===== src/rtl/alu_issue_ctrl.sv =====
// Issue controller sitting in front of a combinational ALU: decodes the op, registers the
// operands and control, waits EXEC_CYCLES for the ALU to settle, then captures the result.
module alu_issue_ctrl #(
  parameter int EXEC_CYCLES = 1
) (
  input  logic        clk,
  input  logic        rst,
  input  logic        start,
  input  logic [1:0]  ALUOp,
  input  logic [5:0]  Funct,
  input  logic [31:0] RsData,
  input  logic [31:0] RtData,
  input  logic [31:0] Imm,
  input  logic        ALUSrc,
  input  logic        Branch,
  output logic [31:0] OP1,
  output logic [31:0] OP2,
  output logic [3:0]  ALU_Control,
  input  logic [31:0] Salida,
  input  logic        ZF,
  output logic [31:0] Result,
  output logic        Zero,
  output logic        BranchTaken,
  output logic        IllegalOp,
  output logic        busy,
  output logic        done
);

  localparam logic [1:0] S_IDLE = 2'd0;
  localparam logic [1:0] S_EXEC = 2'd1;
  localparam logic [1:0] S_DONE = 2'd2;

  localparam logic [3:0] CNT_INIT = 4'(EXEC_CYCLES - 1);

  logic [1:0]  state_q, state_d;
  logic [3:0]  cnt_q, cnt_d;
  logic [31:0] op1_q, op1_d, op2_q, op2_d;
  logic [3:0]  ctl_q, ctl_d;
  logic        branch_q, branch_d;
  logic [1:0]  aluop_q, aluop_d;
  logic [31:0] result_q, result_d;
  logic        zero_q, zero_d;
  logic        bt_q, bt_d;
  logic        ill_q, ill_d;

  logic [3:0]  dec_ctl;
  logic        dec_ok;

  always_comb begin
    dec_ctl = 4'b0000;
    dec_ok  = 1'b1;
    case (ALUOp)
      2'b00: dec_ctl = 4'b0010;
      2'b01: dec_ctl = 4'b0110;
      2'b10: begin
        case (Funct)
          6'b100000: dec_ctl = 4'b0010;
          6'b100010: dec_ctl = 4'b0110;
          6'b100100: dec_ctl = 4'b0000;
          6'b100101: dec_ctl = 4'b0001;
          6'b101010: dec_ctl = 4'b0111;
          default:   dec_ok  = 1'b0;
        endcase
      end
      default: dec_ok = 1'b0;
    endcase
  end

  always_comb begin
    state_d  = state_q;
    cnt_d    = cnt_q;
    op1_d    = op1_q;
    op2_d    = op2_q;
    ctl_d    = ctl_q;
    branch_d = branch_q;
    aluop_d  = aluop_q;
    result_d = result_q;
    zero_d   = zero_q;
    bt_d     = bt_q;
    ill_d    = ill_q;
    case (state_q)
      S_IDLE: begin
        if (start) begin
          if (dec_ok) begin
            op1_d    = RsData;
            op2_d    = ALUSrc ? Imm : RtData;
            ctl_d    = dec_ctl;
            branch_d = Branch;
            aluop_d  = ALUOp;
            cnt_d    = CNT_INIT;
            state_d  = S_EXEC;
          end else begin
            // Undecodable request: skip EXEC, previous results stay visible.
            ill_d   = 1'b1;
            state_d = S_DONE;
          end
        end
      end
      S_EXEC: begin
        if (cnt_q != 4'd0) begin
          cnt_d = cnt_q - 4'd1;
        end else begin
          result_d = Salida;
          zero_d   = ZF;
          bt_d     = branch_q & ZF & (aluop_q == 2'b01);
          ill_d    = 1'b0;
          state_d  = S_DONE;
        end
      end
      S_DONE:  state_d = S_IDLE;
      default: state_d = S_IDLE;
    endcase
  end

  always_ff @(posedge clk) begin
    if (rst) begin
      state_q  <= S_IDLE;
      cnt_q    <= 4'd0;
      op1_q    <= 32'd0;
      op2_q    <= 32'd0;
      ctl_q    <= 4'd0;
      branch_q <= 1'b0;
      aluop_q  <= 2'b00;
      result_q <= 32'd0;
      zero_q   <= 1'b0;
      bt_q     <= 1'b0;
      ill_q    <= 1'b0;
    end else begin
      state_q  <= state_d;
      cnt_q    <= cnt_d;
      op1_q    <= op1_d;
      op2_q    <= op2_d;
      ctl_q    <= ctl_d;
      branch_q <= branch_d;
      aluop_q  <= aluop_d;
      result_q <= result_d;
      zero_q   <= zero_d;
      bt_q     <= bt_d;
      ill_q    <= ill_d;
    end
  end

  assign OP1         = op1_q;
  assign OP2         = op2_q;
  assign ALU_Control = ctl_q;
  assign Result      = result_q;
  assign Zero        = zero_q;
  assign BranchTaken = bt_q;
  assign IllegalOp   = ill_q;
  assign busy        = (state_q != S_IDLE);
  assign done        = (state_q == S_DONE);

endmodule


===== config.mk =====
export PLATFORM = asap7
export DESIGN_NAME = alu_issue_ctrl
export DESIGN_NICKNAME = d
export VERILOG_FILES = /design/src/rtl/alu_issue_ctrl.sv
export SDC_FILE = /design/constraint.sdc
export NUM_CORES = 1
export LEC_CHECK = 0
export ABC_AREA = 1
export BUFFER_PORTS_ARGS = -buffer_cell BUFx2_ASAP7_75t_R
export CORE_MARGIN = 1
export CORE_UTILIZATION = 30
export CORNER = BC
export CTS_BUF_LIST = BUFx8_ASAP7_75t_R
export DETAILED_ROUTE_END_ITERATION = 12
export PLACE_DENSITY = 0.59
export SKIP_LAST_GASP = 1
export SYNTH_ARGS = -nofsm -noshare
export SYNTH_HDL_FRONTEND = slang
export SYNTH_SLANG_ARGS = --single-unit

===== constraint.sdc =====
# times in ps, capacitances in fF
create_clock -name clk -period 175 [get_ports clk]
set_clock_uncertainty 10 [all_clocks]
set_input_delay 26.25 -clock clk [delete_from_list [all_inputs] [get_ports clk]]
set_output_delay 26.25 -clock clk [all_outputs]
set_load 0.5 [all_outputs]

==> results of run 1 <==
[metrics by stage]
step / setup slack [ps] / total power, mW / TNS (ps) / instance area [sq um]
detailed placement: -15.3 / 1.65 / -1180 / 100
global placement: -14.4 / 1.64 / -1129 / 100
CTS: -2.81 / 2.35 / -10.6 / 115
global route: -7.25 / 2.43 / -311 / 118
finish: -0.216 / 2.36 / -0.461 / 118
floorplan: -7.19 / 1.43 / -217 / 76.5
[kinds of logic after synthesis]
kind of cell / count (synthesis)
compound gates: 253
other cells: 1
xor+xnor: 1
buf+inv: 165
flops: 111
simple gates: 73
[state kept, by name (all words and copies together) (netlist names), 2 cells and up]
signal / cells
OP1: 32
OP2: 32
Result: 32
cnt_q: 4
ALU_Control: 3
aluop_q: 2
state_q: 2
[routing by layer]
layer,GRT usage (%),vias to the layer above
M1,-,2832
M2,16.7,3324
M3,13.2,359
M4,2.84,144
M5,2.57,0
M6,0,0
M7,0,-
[cell type report]
cell class / instances / area (sq um)
inverters: 125 / 5.60
multi-input cells: 327 / 35.1
clock buffers: 10 / 1.75
repair buffers: 484 / 38.8
clock inverters: 6 / 0.919
flip-flops and latches: 111 / 32.4
well taps: 116 / 3.38
tie cells: 1 / 0.0437
fillers: 1268 / 131
[what timing repair did]
| item | in CTS | in global routing |
|---|---|---|
| setup buffers | 3 | 15 |
| pin swaps | 2 | 9 |
| resized for setup | 8 | 25 |
| setup endpoints to repair | 44 | 55 |
| endpoints found under the hold margin | 92 | 1 |
| hold buffers | 156 | 1 |
| cloned | 1 | 6 |
[worst max-delay path by stage]
stage / start / end / slack, ps / cells past startpoint
after floorplan: state_q[1] / Result[10] / -7 / 7
after global placement: Funct[2] / OP1[6] / -14 / 10
after detailed placement: Funct[2] / OP1[8] / -15 / 10
after CTS: state_q[1] / OP2[19] / -3 / 6
after global routing: state_q[1] / IllegalOp / -7 / 8
final: state_q[1] / Result[0] / -0.2 / 8
[critical path, stage by stage (launching register included)]
cell,delay [ps]
DFFHQNx1_ASAP7_75t_R,48
INVx1_ASAP7_75t_R,17
NOR2x2_ASAP7_75t_R,11
INVx2_ASAP7_75t_R,9
NOR2x2_ASAP7_75t_R,14
BUFx3_ASAP7_75t_R,16
BUFx3_ASAP7_75t_R,13
OA21x2_ASAP7_75t_R,16
OA21x2_ASAP7_75t_R,15
[cell usage in the layout, fill, tap and decap left out, types with 10 or more instances in the layout]
master / n
BUFx2_ASAP7_75t_R: 402
INVx1_ASAP7_75t_R: 118
DFFHQNx1_ASAP7_75t_R: 111
AOI21x1_ASAP7_75t_R: 74
OAI21x1_ASAP7_75t_R: 72
OA21x2_ASAP7_75t_R: 69
BUFx3_ASAP7_75t_R: 50
AND2x2_ASAP7_75t_R: 34
AO21x1_ASAP7_75t_R: 34
BUFx6f_ASAP7_75t_R: 21
NOR2x1_ASAP7_75t_R: 13
NAND2x1_ASAP7_75t_R: 10
BUFx8_ASAP7_75t_R: 10
[report_power, final]
part | leakage [nW] | switching (mW) | internal (mW)
Sequential | 18.1 | 0.0441 | 1.05
Clock | 1.89 | 0.347 | 0.281
Combinational | 53.2 | 0.272 | 0.359
Total | 73.1 | 0.663 | 1.69
==> impl_metrics.xml, run 1 <==
<?xml version="1.0" encoding="UTF-8"?>
<metrics>
  <group name="status">
    <metric name="status" unit="">finished with violations</metric>
    <metric name="violated_checks" unit="">negative setup slack</metric>
  </group>
  <group name="drt">
    <metric name="vias" unit="">6659</metric>
    <metric name="m2_length" unit="microns">807</metric>
    <metric name="dr.first_iter.drc_count" unit="">67</metric>
    <metric name="drtPass1Iterations" unit="">3</metric>
    <metric name="antenna_violating_nets_post_route" unit="">0</metric>
    <metric name="via_per_inst" unit="">5.64</metric>
    <metric name="dr_wl_m3" unit="microns">875</metric>
    <metric name="route.detailed.wl_per_inst" unit="microns">1.66</metric>
    <metric name="wl_final" unit="microns">1960</metric>
    <metric name="dr.max_layer_used" unit="">M5</metric>
    <metric name="routed-wl-m4" unit="microns">173</metric>
    <metric name="post-route-drc-count" unit="">0</metric>
  </group>
  <group name="synth">
    <metric name="synth.ff_latch_count" unit="">111</metric>
    <metric name="mappedNetlistArea" unit="sq um">76.2</metric>
    <metric name="ys_top_cells_by_count" unit="">INVx1_ASAP7_75t_R (122), DFFHQNx1_ASAP7_75t_R (111), AOI21x1_ASAP7_75t_R (74)</metric>
    <metric name="synthSimpleGateAreaFrac" unit="%">9.37</metric>
    <metric name="ys_seq_area_share" unit="%">42.5</metric>
    <metric name="synth_top_cells_by_area" unit="">DFFHQNx1_ASAP7_75t_R (42%), AOI21x1_ASAP7_75t_R (11%), OAI21x1_ASAP7_75t_R (11%)</metric>
    <metric name="asyncSetResetFlopFracSynth" unit="%">0</metric>
    <metric name="ys_types" unit="">24</metric>
    <metric name="post-synth-top-area-cell" unit="">DFFHQNx1_ASAP7_75t_R</metric>
    <metric name="synth_cells" unit="">604</metric>
    <metric name="synthXorXnorAreaFrac" unit="%">0.210</metric>
    <metric name="dominant_combinational_cell_family_by_area_after_synthesis" unit="">compound AO/OA/AOI/OAI gates</metric>
    <metric name="compound_gate_portion_of_the_synthesized_area" unit="%">36.3</metric>
    <metric name="yosys_warnings" unit="">1</metric>
    <metric name="synth_top_flop_cell" unit="">DFFHQNx1_ASAP7_75t_R</metric>
    <metric name="synth.net_count" unit="">746</metric>
    <metric name="yosys.cell_count.top_type" unit="">INVx1_ASAP7_75t_R</metric>
    <metric name="yosysTopAreaCellShare" unit="%">42.5</metric>
    <metric name="syn_avg_cell_area" unit="sq um">0.126</metric>
    <metric name="synthAdderAreaFrac" unit="%">0</metric>
  </group>
  <group name="sta">
    <metric name="final_count_of_pins_violating_max_slew" unit="">0</metric>
    <metric name="rsz0062_at_grt" unit="">true</metric>
    <metric name="max_freq" unit="MHz">5710</metric>
    <metric name="hold_viol_final" unit="">0</metric>
    <metric name="slew-limit-headroom" unit="%">81.2</metric>
    <metric name="post-route-period-util" unit="%">100</metric>
    <metric name="max_slew.worst_pin.slew" unit="ps">60.2</metric>
    <metric name="setup_viol" unit="">5</metric>
    <metric name="finalWorstSetupSlack" unit="ps">-0.216</metric>
    <metric name="fin_hold_ws" unit="ps">1.95</metric>
    <metric name="finalCriticalPeriod" unit="ps">175</metric>
  </group>
  <group name="finish">
    <metric name="final_core_util" unit="%">47.4</metric>
    <metric name="instances_no_fill" unit="">1180</metric>
    <metric name="diodes" unit="">0</metric>
    <metric name="layout-drive-gt1-share" unit="%">57.7</metric>
    <metric name="finalNetCount" unit="">1201</metric>
    <metric name="layout-area-overhead-vs-synth" unit="%">54.7</metric>
  </group>
  <group name="floorplan">
    <metric name="die-area" unit="sq um">322</metric>
    <metric name="design.portCount" unit="">247</metric>
    <metric name="dieWidth" unit="microns">17.9</metric>
    <metric name="num_rows" unit="">58</metric>
    <metric name="die-height" unit="microns">17.9</metric>
    <metric name="design.core.area" unit="sq um">249</metric>
    <metric name="start_util" unit="%">30.7</metric>
  </group>
  <group name="critical_path">
    <metric name="cp.arrival" unit="ps">202</metric>
    <metric name="reg2reg_from" unit="">state_q[1]</metric>
    <metric name="worst-endpoint-required" unit="ps">202</metric>
    <metric name="critPathKind" unit="">flop to flop</metric>
    <metric name="r2r_slack" unit="ps">-0.2</metric>
    <metric name="kind_of_start_point_of_the_critical_path" unit="">flop</metric>
    <metric name="reg2regPathDepth" unit="">8</metric>
    <metric name="endpoint_of_the_worst_register_to_register_path" unit="">Result[0]</metric>
    <metric name="worstSetupEndpointType" unit="">flop</metric>
    <metric name="crit_fanout" unit="">5</metric>
  </group>
  <group name="place">
    <metric name="dp_hpwl" unit="microns">1500</metric>
    <metric name="place_congestion" unit="">0.535</metric>
    <metric name="portBuffers" unit="">245</metric>
    <metric name="place.detailed.instances" unit="">983</metric>
  </group>
  <group name="grt">
    <metric name="grt_start_max_net_pins" unit="">33</metric>
    <metric name="grt_first_pass_wirelength" unit="microns">3030</metric>
    <metric name="vias_in_the_first_global_route" unit="">6477</metric>
    <metric name="grt_overflow_total" unit="">0</metric>
    <metric name="grt_util_all_layers" unit="%">7.17</metric>
  </group>
  <group name="cts">
    <metric name="clkSlewWorstSetupHoldPaths" unit="ps">17</metric>
    <metric name="root_buffer" unit="">BUFx8_ASAP7_75t_R</metric>
    <metric name="numClockSinks" unit="">111</metric>
    <metric name="tritoncts" unit="">done</metric>
    <metric name="htree_num_levels" unit="">3</metric>
    <metric name="cts_buffer_depth" unit="">2</metric>
    <metric name="worstSkewPairLatency" unit="ps">42</metric>
    <metric name="cts-buffers-inserted" unit="">9</metric>
  </group>
  <group name="worst_hold_path">
    <metric name="min_from" unit="">RtData[18]</metric>
    <metric name="worst_hold_path.num_cells" unit="">4</metric>
    <metric name="hold-path-endpoint" unit="">OP2[18]</metric>
    <metric name="hold_path.class" unit="">input pin to flop</metric>
  </group>
  <group name="flow_run">
    <metric name="max_cap_viol_count" unit="">0</metric>
  </group>
  <group name="pwr">
    <metric name="power.ir.vdd_worst" unit="mV">5.32</metric>
    <metric name="p_leak" unit="nW">73.1</metric>
    <metric name="cell_pwr_density" unit="nW/um^2">20000</metric>
  </group>
</metrics>
Note: power is estimated with default switching activity, not from simulation.
==> run 2, diff against run 1 <==
- HOLD_SLACK_MARGIN: unset -> 2.0
==> run 2 against run 1 <==
Effect of this change: largest power group unchanged; fmax fell by 2.1%; global-route usage barely moved; first-iteration DRC count rose by 43%; final area rose by 0.61%; the run still ends with negative setup slack unresolved; wire length rose by 0.56%; sequential cell count did not move; non-clock buffer count rose by 6; worst hold slack improved by 2.8 ps; largest cell class unchanged; sequential share of layout area fell by 0.17 points; register-to-register slack got worse by 4 ps; combinational power rose by 1%; clock power barely moved.
==> impl_metrics.xml, run 2 (synthesis gave the netlist of run 1 again) <==
<?xml version="1.0" encoding="UTF-8"?>
<metrics>
  <group name="cts">
    <metric name="root_buffer" unit="">BUFx8_ASAP7_75t_R</metric>
    <metric name="cts_buffer_depth" unit="">2</metric>
    <metric name="clkSlewWorstSetupHoldPaths" unit="ps">16</metric>
    <metric name="numClockSinks" unit="">111</metric>
    <metric name="worstSkewPairLatency" unit="ps">44</metric>
    <metric name="htree_num_levels" unit="">3</metric>
    <metric name="cts-buffers-inserted" unit="">9</metric>
    <metric name="tritoncts" unit="">done</metric>
  </group>
  <group name="finish">
    <metric name="final_common_cell" unit="">BUFx2_ASAP7_75t_R</metric>
    <metric name="layout.filler_cells" unit="">1267</metric>
    <metric name="layout_common_cells" unit="">BUFx2_ASAP7_75t_R (408), INVx1_ASAP7_75t_R (117), DFFHQNx1_ASAP7_75t_R (111), AOI21x1_ASAP7_75t_R (74), OAI21x1_ASAP7_75t_R (72)</metric>
    <metric name="finalNetCount" unit="">1207</metric>
    <metric name="diodes" unit="">0</metric>
    <metric name="layout-area-overhead-vs-synth" unit="%">55.6</metric>
    <metric name="layout-drive-gt1-share" unit="%">58.1</metric>
  </group>
  <group name="sta">
    <metric name="finalWorstSetupSlack" unit="ps">-3.91</metric>
    <metric name="setup-tns-final" unit="ps">-36.1</metric>
    <metric name="max_freq" unit="MHz">5590</metric>
    <metric name="slew-limit-headroom" unit="%">80.8</metric>
    <metric name="post-route-period-util" unit="%">102</metric>
    <metric name="setup_viol" unit="">19</metric>
    <metric name="final_count_of_pins_violating_max_slew" unit="">0</metric>
    <metric name="fin_hold_ws" unit="ps">4.74</metric>
    <metric name="rsz0062_at_grt" unit="">true</metric>
    <metric name="finalCriticalPeriod" unit="ps">179</metric>
    <metric name="max_slew.worst_pin.slew" unit="ps">61.3</metric>
    <metric name="hold_viol_final" unit="">0</metric>
  </group>
  <group name="pwr">
    <metric name="p_leak" unit="nW">73.8</metric>
    <metric name="sw_frac_of_total" unit="%">28.2</metric>
    <metric name="pwr-share-clk" unit="%">26.6</metric>
    <metric name="switchingPower" unit="mW">0.666</metric>
    <metric name="cell_pwr_density" unit="nW/um^2">19900</metric>
    <metric name="finalPower" unit="mW">2.36</metric>
    <metric name="power.ir.vdd_worst" unit="mV">5.38</metric>
    <metric name="cellInternalPower" unit="mW">1.70</metric>
    <metric name="combinationalPowerShare" unit="%">26.9</metric>
    <metric name="pwr-share-seq" unit="%">46.4</metric>
  </group>
  <group name="critical_path">
    <metric name="crit_buf_inv" unit="">3</metric>
    <metric name="endpoint_of_the_worst_register_to_register_path" unit="">OP2[5]</metric>
    <metric name="cp.arrival" unit="ps">203</metric>
    <metric name="crit_fanout" unit="">7</metric>
    <metric name="critPathSlowestCell" unit="">DFFHQNx1_ASAP7_75t_R</metric>
    <metric name="r2r_slack" unit="ps">-4</metric>
    <metric name="path_depth" unit="">6</metric>
    <metric name="crit_path_cell_trace" unit="">AND3x1 &gt; OAI21x1 &gt; BUFx6f &gt; BUFx4f &gt; BUFx3 &gt; AOI21x1</metric>
    <metric name="critPathKind" unit="">flop to flop</metric>
    <metric name="worstSetupEndpointType" unit="">flop</metric>
    <metric name="cpPeakStageDelay" unit="ps">50</metric>
    <metric name="worst_path_dominant_cell_family" unit="">buffers and inverters</metric>
    <metric name="reg2reg_from" unit="">state_q[1]</metric>
    <metric name="worst-endpoint-required" unit="ps">199</metric>
    <metric name="reg2regPathDepth" unit="">6</metric>
    <metric name="kind_of_start_point_of_the_critical_path" unit="">flop</metric>
  </group>
  <group name="grt">
    <metric name="grt_start_max_net_pins" unit="">33</metric>
    <metric name="grt_first_pass_wirelength" unit="microns">3040</metric>
    <metric name="gr_util_m2" unit="%">16.7</metric>
    <metric name="busiest_layer" unit="">M2</metric>
    <metric name="m3_usage" unit="%">13.3</metric>
    <metric name="vias_in_the_first_global_route" unit="">6519</metric>
    <metric name="grt_overflow_total" unit="">0</metric>
    <metric name="grt_util_all_layers" unit="%">7.19</metric>
    <metric name="grt_util_m4" unit="%">2.80</metric>
  </group>
  <group name="floorplan">
    <metric name="design.core.area" unit="sq um">249</metric>
    <metric name="start_util" unit="%">30.7</metric>
    <metric name="die-area" unit="sq um">322</metric>
    <metric name="design.portCount" unit="">247</metric>
    <metric name="dieWidth" unit="microns">17.9</metric>
    <metric name="num_rows" unit="">58</metric>
    <metric name="die-height" unit="microns">17.9</metric>
  </group>
  <group name="place">
    <metric name="portBuffers" unit="">245</metric>
    <metric name="dp_hpwl" unit="microns">1500</metric>
    <metric name="place_congestion" unit="">0.535</metric>
  </group>
  <group name="flow_run">
    <metric name="max_cap_viol_count" unit="">0</metric>
  </group>
  <group name="drt">
    <metric name="dr.first_iter.drc_count" unit="">96</metric>
    <metric name="antenna_violating_nets_post_route" unit="">0</metric>
    <metric name="vias" unit="">6722</metric>
    <metric name="post-route-drc-count" unit="">0</metric>
    <metric name="via_per_inst" unit="">5.67</metric>
    <metric name="route.detailed.wl_per_inst" unit="microns">1.67</metric>
    <metric name="wl_final" unit="microns">1980</metric>
    <metric name="drtPass1Iterations" unit="">3</metric>
  </group>
  <group name="status">
    <metric name="violated_checks" unit="">negative setup slack</metric>
    <metric name="status" unit="">finished with violations</metric>
  </group>
  <group name="worst_hold_path">
    <metric name="hold-path-endpoint" unit="">aluop_q[0]</metric>
    <metric name="min_from" unit="">ALUOp[0]</metric>
    <metric name="worst_hold_path.num_cells" unit="">4</metric>
    <metric name="hold_path.class" unit="">input pin to flop</metric>
  </group>
</metrics>
run 2: worst max path at each step:
stage                     from          to
floorplan           state_q[1]  Result[10]
global placement      Funct[2]      OP1[6]
detailed placement    Funct[2]      OP1[8]
CTS                 state_q[1]     OP2[19]
global route        state_q[1]     OP2[18]
finish              state_q[1]      OP2[5]
run 2: final cells by class:
class	instances	area, sq um	area share [%]
clock inverters	6	0.919	0.774
repair buffers	490	39.4	33.2
inverters	125	5.61	4.73
clock buffers	10	1.75	1.47
multi-input cells	327	35.2	29.6
tie cells	1	0.0437	0.0369
well taps	116	3.38	2.85
flip-flops and latches	111	32.4	27.3
run 2: timing repair:
item | 4_1_cts | 5_1_grt
gates resized for setup | 8 | 35
setup buffers | 3 | 15
hold buffers | 164 | 0
endpoints found under the setup margin | 44 | 55
pin swaps | 2 | 9
cloned | 1 | 6
endpoints found under the hold margin | 104 | 0
run 2: power by group through the flow:
stage          registers [mW]  logic (mW)  clock network, mW
3_5_place_dp             1.13       0.515                  0
5_1_grt                  1.10       0.668              0.668
4_1_cts                  1.10       0.607              0.645
6_report                 1.10       0.637              0.629
2_1_floorplan            1.13       0.307                  0
3_3_place_gp             1.13       0.513                  0
run 2: tightest hold or removal path: stages:
cell and delay (ps):
BUFx2_ASAP7_75t_R 14, BUFx3_ASAP7_75t_R 14, NOR2x1_ASAP7_75t_R 7, NOR2x1_ASAP7_75t_R 8
run 2: per-stage QoR:
| stage | std cells | area (sq um) | worst slack [ps] | utilization (%) |
|---|---|---|---|---|
| 5_1_grt | 1186 | 119 | -9.76 | 47.7 |
| 3_3_place_gp | 983 | 100 | -14.4 | 40.3 |
| 3_5_place_dp | 983 | 100 | -15.3 | 40.3 |
| 4_1_cts | 1167 | 116 | -2.81 | 46.5 |
| 6_report | 1186 | 119 | -3.91 | 47.7 |
| 2_1_floorplan | 604 | 76.5 | -7.19 | - |
run 2: layer usage:
metal	wire (microns)	share of wire [%]
M7	0	0
M6	0	0
M5	108	5.5
M4	177	9.0
M3	880	45
M2	807	41
==> run 3, diff against run 2 <==
- ABC_AREA: 1 -> unset
- CELL_PAD_IN_SITES_DETAIL_PLACEMENT: unset -> 1
- CELL_PAD_IN_SITES_GLOBAL_PLACEMENT: unset -> 2
- CORE_UTILIZATION: 30 -> 27
- PLACE_DENSITY: 0.59 -> 0.83
==> run 3 against run 2 <==
Effect of this change: the run still ends with negative setup slack unresolved; sequential share of layout area rose by 2.2 points; fmax rose by 1.4%; die area rose by 6.4%; via count rose by 1.3%.
==> impl_metrics.xml, run 3 <==
<?xml version="1.0" encoding="UTF-8"?>
<metrics>
  <group name="synth">
    <metric name="post-synth-top-area-cell" unit="">DFFHQNx1_ASAP7_75t_R</metric>
    <metric name="asyncSetResetFlopFracSynth" unit="%">0</metric>
    <metric name="dominant_combinational_cell_family_by_area_after_synthesis" unit="">compound AO/OA/AOI/OAI gates</metric>
    <metric name="mappedNetlistArea" unit="sq um">73.6</metric>
    <metric name="ys_seq_area_share" unit="%">44.0</metric>
    <metric name="synth_cells" unit="">600</metric>
    <metric name="ys_types" unit="">26</metric>
    <metric name="synth_top_flop_cell" unit="">DFFHQNx1_ASAP7_75t_R</metric>
    <metric name="yosys.cell_count.top_type" unit="">AO21x1_ASAP7_75t_R</metric>
    <metric name="yosysTopAreaCellShare" unit="%">44.0</metric>
    <metric name="syn_avg_cell_area" unit="sq um">0.123</metric>
    <metric name="synthAdderAreaFrac" unit="%">0</metric>
    <metric name="yosys_warnings" unit="">1</metric>
    <metric name="synth.net_count" unit="">742</metric>
    <metric name="synth.ff_latch_count" unit="">111</metric>
    <metric name="synth_top_cells_by_area" unit="">DFFHQNx1_ASAP7_75t_R (44%), AO21x1_ASAP7_75t_R (16%), OA211x2_ASAP7_75t_R (16%)</metric>
    <metric name="synthSimpleGateAreaFrac" unit="%">7.89</metric>
    <metric name="ys_top_cells_by_count" unit="">AO21x1_ASAP7_75t_R (137), INVx1_ASAP7_75t_R (119), DFFHQNx1_ASAP7_75t_R (111)</metric>
    <metric name="compound_gate_portion_of_the_synthesized_area" unit="%">35.4</metric>
    <metric name="synthXorXnorAreaFrac" unit="%">0</metric>
  </group>
  <group name="drt">
    <metric name="drtPass1Iterations" unit="">4</metric>
    <metric name="dr.first_iter.drc_count" unit="">172</metric>
    <metric name="vias" unit="">6809</metric>
    <metric name="via_per_inst" unit="">6.15</metric>
    <metric name="wl_final" unit="microns">2240</metric>
    <metric name="antenna_violating_nets_post_route" unit="">0</metric>
    <metric name="post-route-drc-count" unit="">0</metric>
    <metric name="route.detailed.wl_per_inst" unit="microns">2.02</metric>
  </group>
  <group name="cts">
    <metric name="htree_num_levels" unit="">3</metric>
    <metric name="clkSlewWorstSetupHoldPaths" unit="ps">17</metric>
    <metric name="tritoncts" unit="">done</metric>
    <metric name="root_buffer" unit="">BUFx8_ASAP7_75t_R</metric>
    <metric name="cts_buffer_depth" unit="">2</metric>
    <metric name="cts-buffers-inserted" unit="">9</metric>
    <metric name="numClockSinks" unit="">111</metric>
    <metric name="worstSkewPairLatency" unit="ps">43</metric>
  </group>
  <group name="floorplan">
    <metric name="die-height" unit="microns">18.5</metric>
    <metric name="num_rows" unit="">60</metric>
    <metric name="start_util" unit="%">27.6</metric>
    <metric name="design.core.area" unit="sq um">267</metric>
    <metric name="dieWidth" unit="microns">18.5</metric>
    <metric name="die-area" unit="sq um">342</metric>
    <metric name="design.portCount" unit="">247</metric>
  </group>
  <group name="critical_path">
    <metric name="kind_of_start_point_of_the_critical_path" unit="">flop</metric>
    <metric name="reg2reg_from" unit="">state_q[0]</metric>
    <metric name="worst-endpoint-required" unit="ps">200</metric>
    <metric name="crit_path_cell_trace" unit="">AND3x4 &gt; BUFx3 &gt; NAND2x2 &gt; BUFx6f &gt; OA211x2</metric>
    <metric name="r2r_slack" unit="ps">-1</metric>
    <metric name="critPathSlowestCell" unit="">DFFHQNx1_ASAP7_75t_R</metric>
    <metric name="cpPeakStageDelay" unit="ps">47</metric>
    <metric name="endpoint_of_the_worst_register_to_register_path" unit="">OP2[14]</metric>
    <metric name="worstSetupEndpointType" unit="">flop</metric>
    <metric name="crit_fanout" unit="">20</metric>
    <metric name="cp.arrival" unit="ps">202</metric>
    <metric name="critPathKind" unit="">flop to flop</metric>
    <metric name="reg2regPathDepth" unit="">5</metric>
  </group>
  <group name="finish">
    <metric name="finalNetCount" unit="">1124</metric>
    <metric name="final_common_cell" unit="">BUFx2_ASAP7_75t_R</metric>
    <metric name="layout_common_cells" unit="">BUFx2_ASAP7_75t_R (370), AO21x1_ASAP7_75t_R (136), INVx1_ASAP7_75t_R (114), DFFHQNx1_ASAP7_75t_R (111), OA211x2_ASAP7_75t_R (101)</metric>
    <metric name="final_core_util" unit="%">41.1</metric>
    <metric name="layout-area-overhead-vs-synth" unit="%">49.2</metric>
    <metric name="instances_no_fill" unit="">1107</metric>
    <metric name="diodes" unit="">0</metric>
    <metric name="layout-drive-gt1-share" unit="%">61.2</metric>
  </group>
  <group name="sta">
    <metric name="final_count_of_pins_violating_max_slew" unit="">0</metric>
    <metric name="max_freq" unit="MHz">5670</metric>
    <metric name="fin_hold_ws" unit="ps">3.62</metric>
    <metric name="slew-limit-headroom" unit="%">84.0</metric>
    <metric name="finalCriticalPeriod" unit="ps">176</metric>
    <metric name="finalWorstSetupSlack" unit="ps">-1.50</metric>
    <metric name="max_slew.worst_pin.slew" unit="ps">51.1</metric>
    <metric name="hold_viol_final" unit="">0</metric>
    <metric name="post-route-period-util" unit="%">101</metric>
    <metric name="rsz0062_at_grt" unit="">true</metric>
    <metric name="setup_viol" unit="">12</metric>
  </group>
  <group name="status">
    <metric name="status" unit="">finished with violations</metric>
    <metric name="violated_checks" unit="">negative setup slack</metric>
  </group>
  <group name="grt">
    <metric name="grt_overflow_total" unit="">0</metric>
    <metric name="grt_start_max_net_pins" unit="">45</metric>
    <metric name="vias_in_the_first_global_route" unit="">6836</metric>
    <metric name="grt_util_all_layers" unit="%">7.64</metric>
    <metric name="grt_first_pass_wirelength" unit="microns">3400</metric>
  </group>
  <group name="worst_hold_path">
    <metric name="hold_path.class" unit="">input pin to flop</metric>
    <metric name="hold-path-endpoint" unit="">Result[29]</metric>
    <metric name="worst_hold_path.num_cells" unit="">3</metric>
    <metric name="min_from" unit="">Salida[29]</metric>
  </group>
  <group name="place">
    <metric name="place.detailed.instances" unit="">956</metric>
    <metric name="place_ws" unit="ps">-21.4</metric>
    <metric name="portBuffers" unit="">245</metric>
    <metric name="place_congestion" unit="">0.541</metric>
    <metric name="dp_hpwl" unit="microns">1600</metric>
  </group>
  <group name="pwr">
    <metric name="cell_pwr_density" unit="nW/um^2">21600</metric>
    <metric name="p_leak" unit="nW">70.6</metric>
    <metric name="power.ir.vdd_worst" unit="mV">7.34</metric>
  </group>
  <group name="flow_run">
    <metric name="max_cap_viol_count" unit="">0</metric>
  </group>
</metrics>
[run 3: changes by cell type in the layout (fill, tap and decap cells not counted), sizes merged, moves of 5 or more]
cell,before,now
BUF,500,432
OAI21,72,2
INV,129,122
AOI21,74,0
AND4,0,6
OA211,0,101
OA21,69,6
AO21,34,137
AND2,34,41
NOR2,15,1
NAND3,7,0
NAND2,10,5
[run 3: cell type report]
type                    count  area, sq um
multi-input cells         318         32.4
clock inverters             6         1.25
clock buffers              10         1.75
flip-flops and latches    111         32.4
repair buffers            422         33.2
fillers                  1790          157
inverters                 119         5.28
well taps                 120         3.50
tie cells                   1       0.0437
[run 3: power breakdown]
part / switching [mW] / internal [mW] / leakage (nW)
clock: 0.374 / 0.288 / 2.01
combinational: 0.247 / 0.385 / 50.5
sequential: 0.0203 / 1.05 / 18.1
[run 3: stage by stage]
step | cell area [sq um] | power [mW] | TNS [ps]
after floorplan | 73.8 | 1.46 | -289
after global placement | 96.0 | 1.66 | -1391
after detailed placement | 96.0 | 1.66 | -1408
after CTS | 107 | 2.36 | -0.0338
after global routing | 110 | 2.44 | -282
final | 110 | 2.37 | -7.53
[run 3: how the worst max path moves through the flow]
stage | start | end
floorplan | Funct[2] | OP2[10]
global placement | Funct[2] | OP2[30]
detailed placement | Funct[2] | OP2[11]
CTS | state_q[1] | busy
global route | state_q[0] | branch_q
finish | state_q[0] | OP2[14]
[run 3: metal layers]
layer  track usage, %  wire (microns)  vias to the layer above
M7                  0               0                        -
M6                  0               0                        0
M5               3.25             132                        2
M4               3.57             220                      127
M3               14.9            1040                      380
M2               15.8             848                     3512
M1                  -               -                     2788
[run 3: worst max-delay path: cells and delay by family (launching register included)]
family          cells  cell delay (ps)
compound gates      1               24
flops               1               47
simple gates        2               44
buf+inv             2               36
[run 3: repair_timing]
action,in CTS,in global routing
hold buffers,110,16
endpoints found under the hold margin,77,16
gates resized for setup,1,10
pin swaps,0,5
setup buffers,2,5
cloned,0,2
endpoints found under the setup margin,3,61
[run 3: logic make-up after synthesis]
family	Yosys count
simple gates	64
compound gates	254
buf+inv	170
other cells	1
flops	111
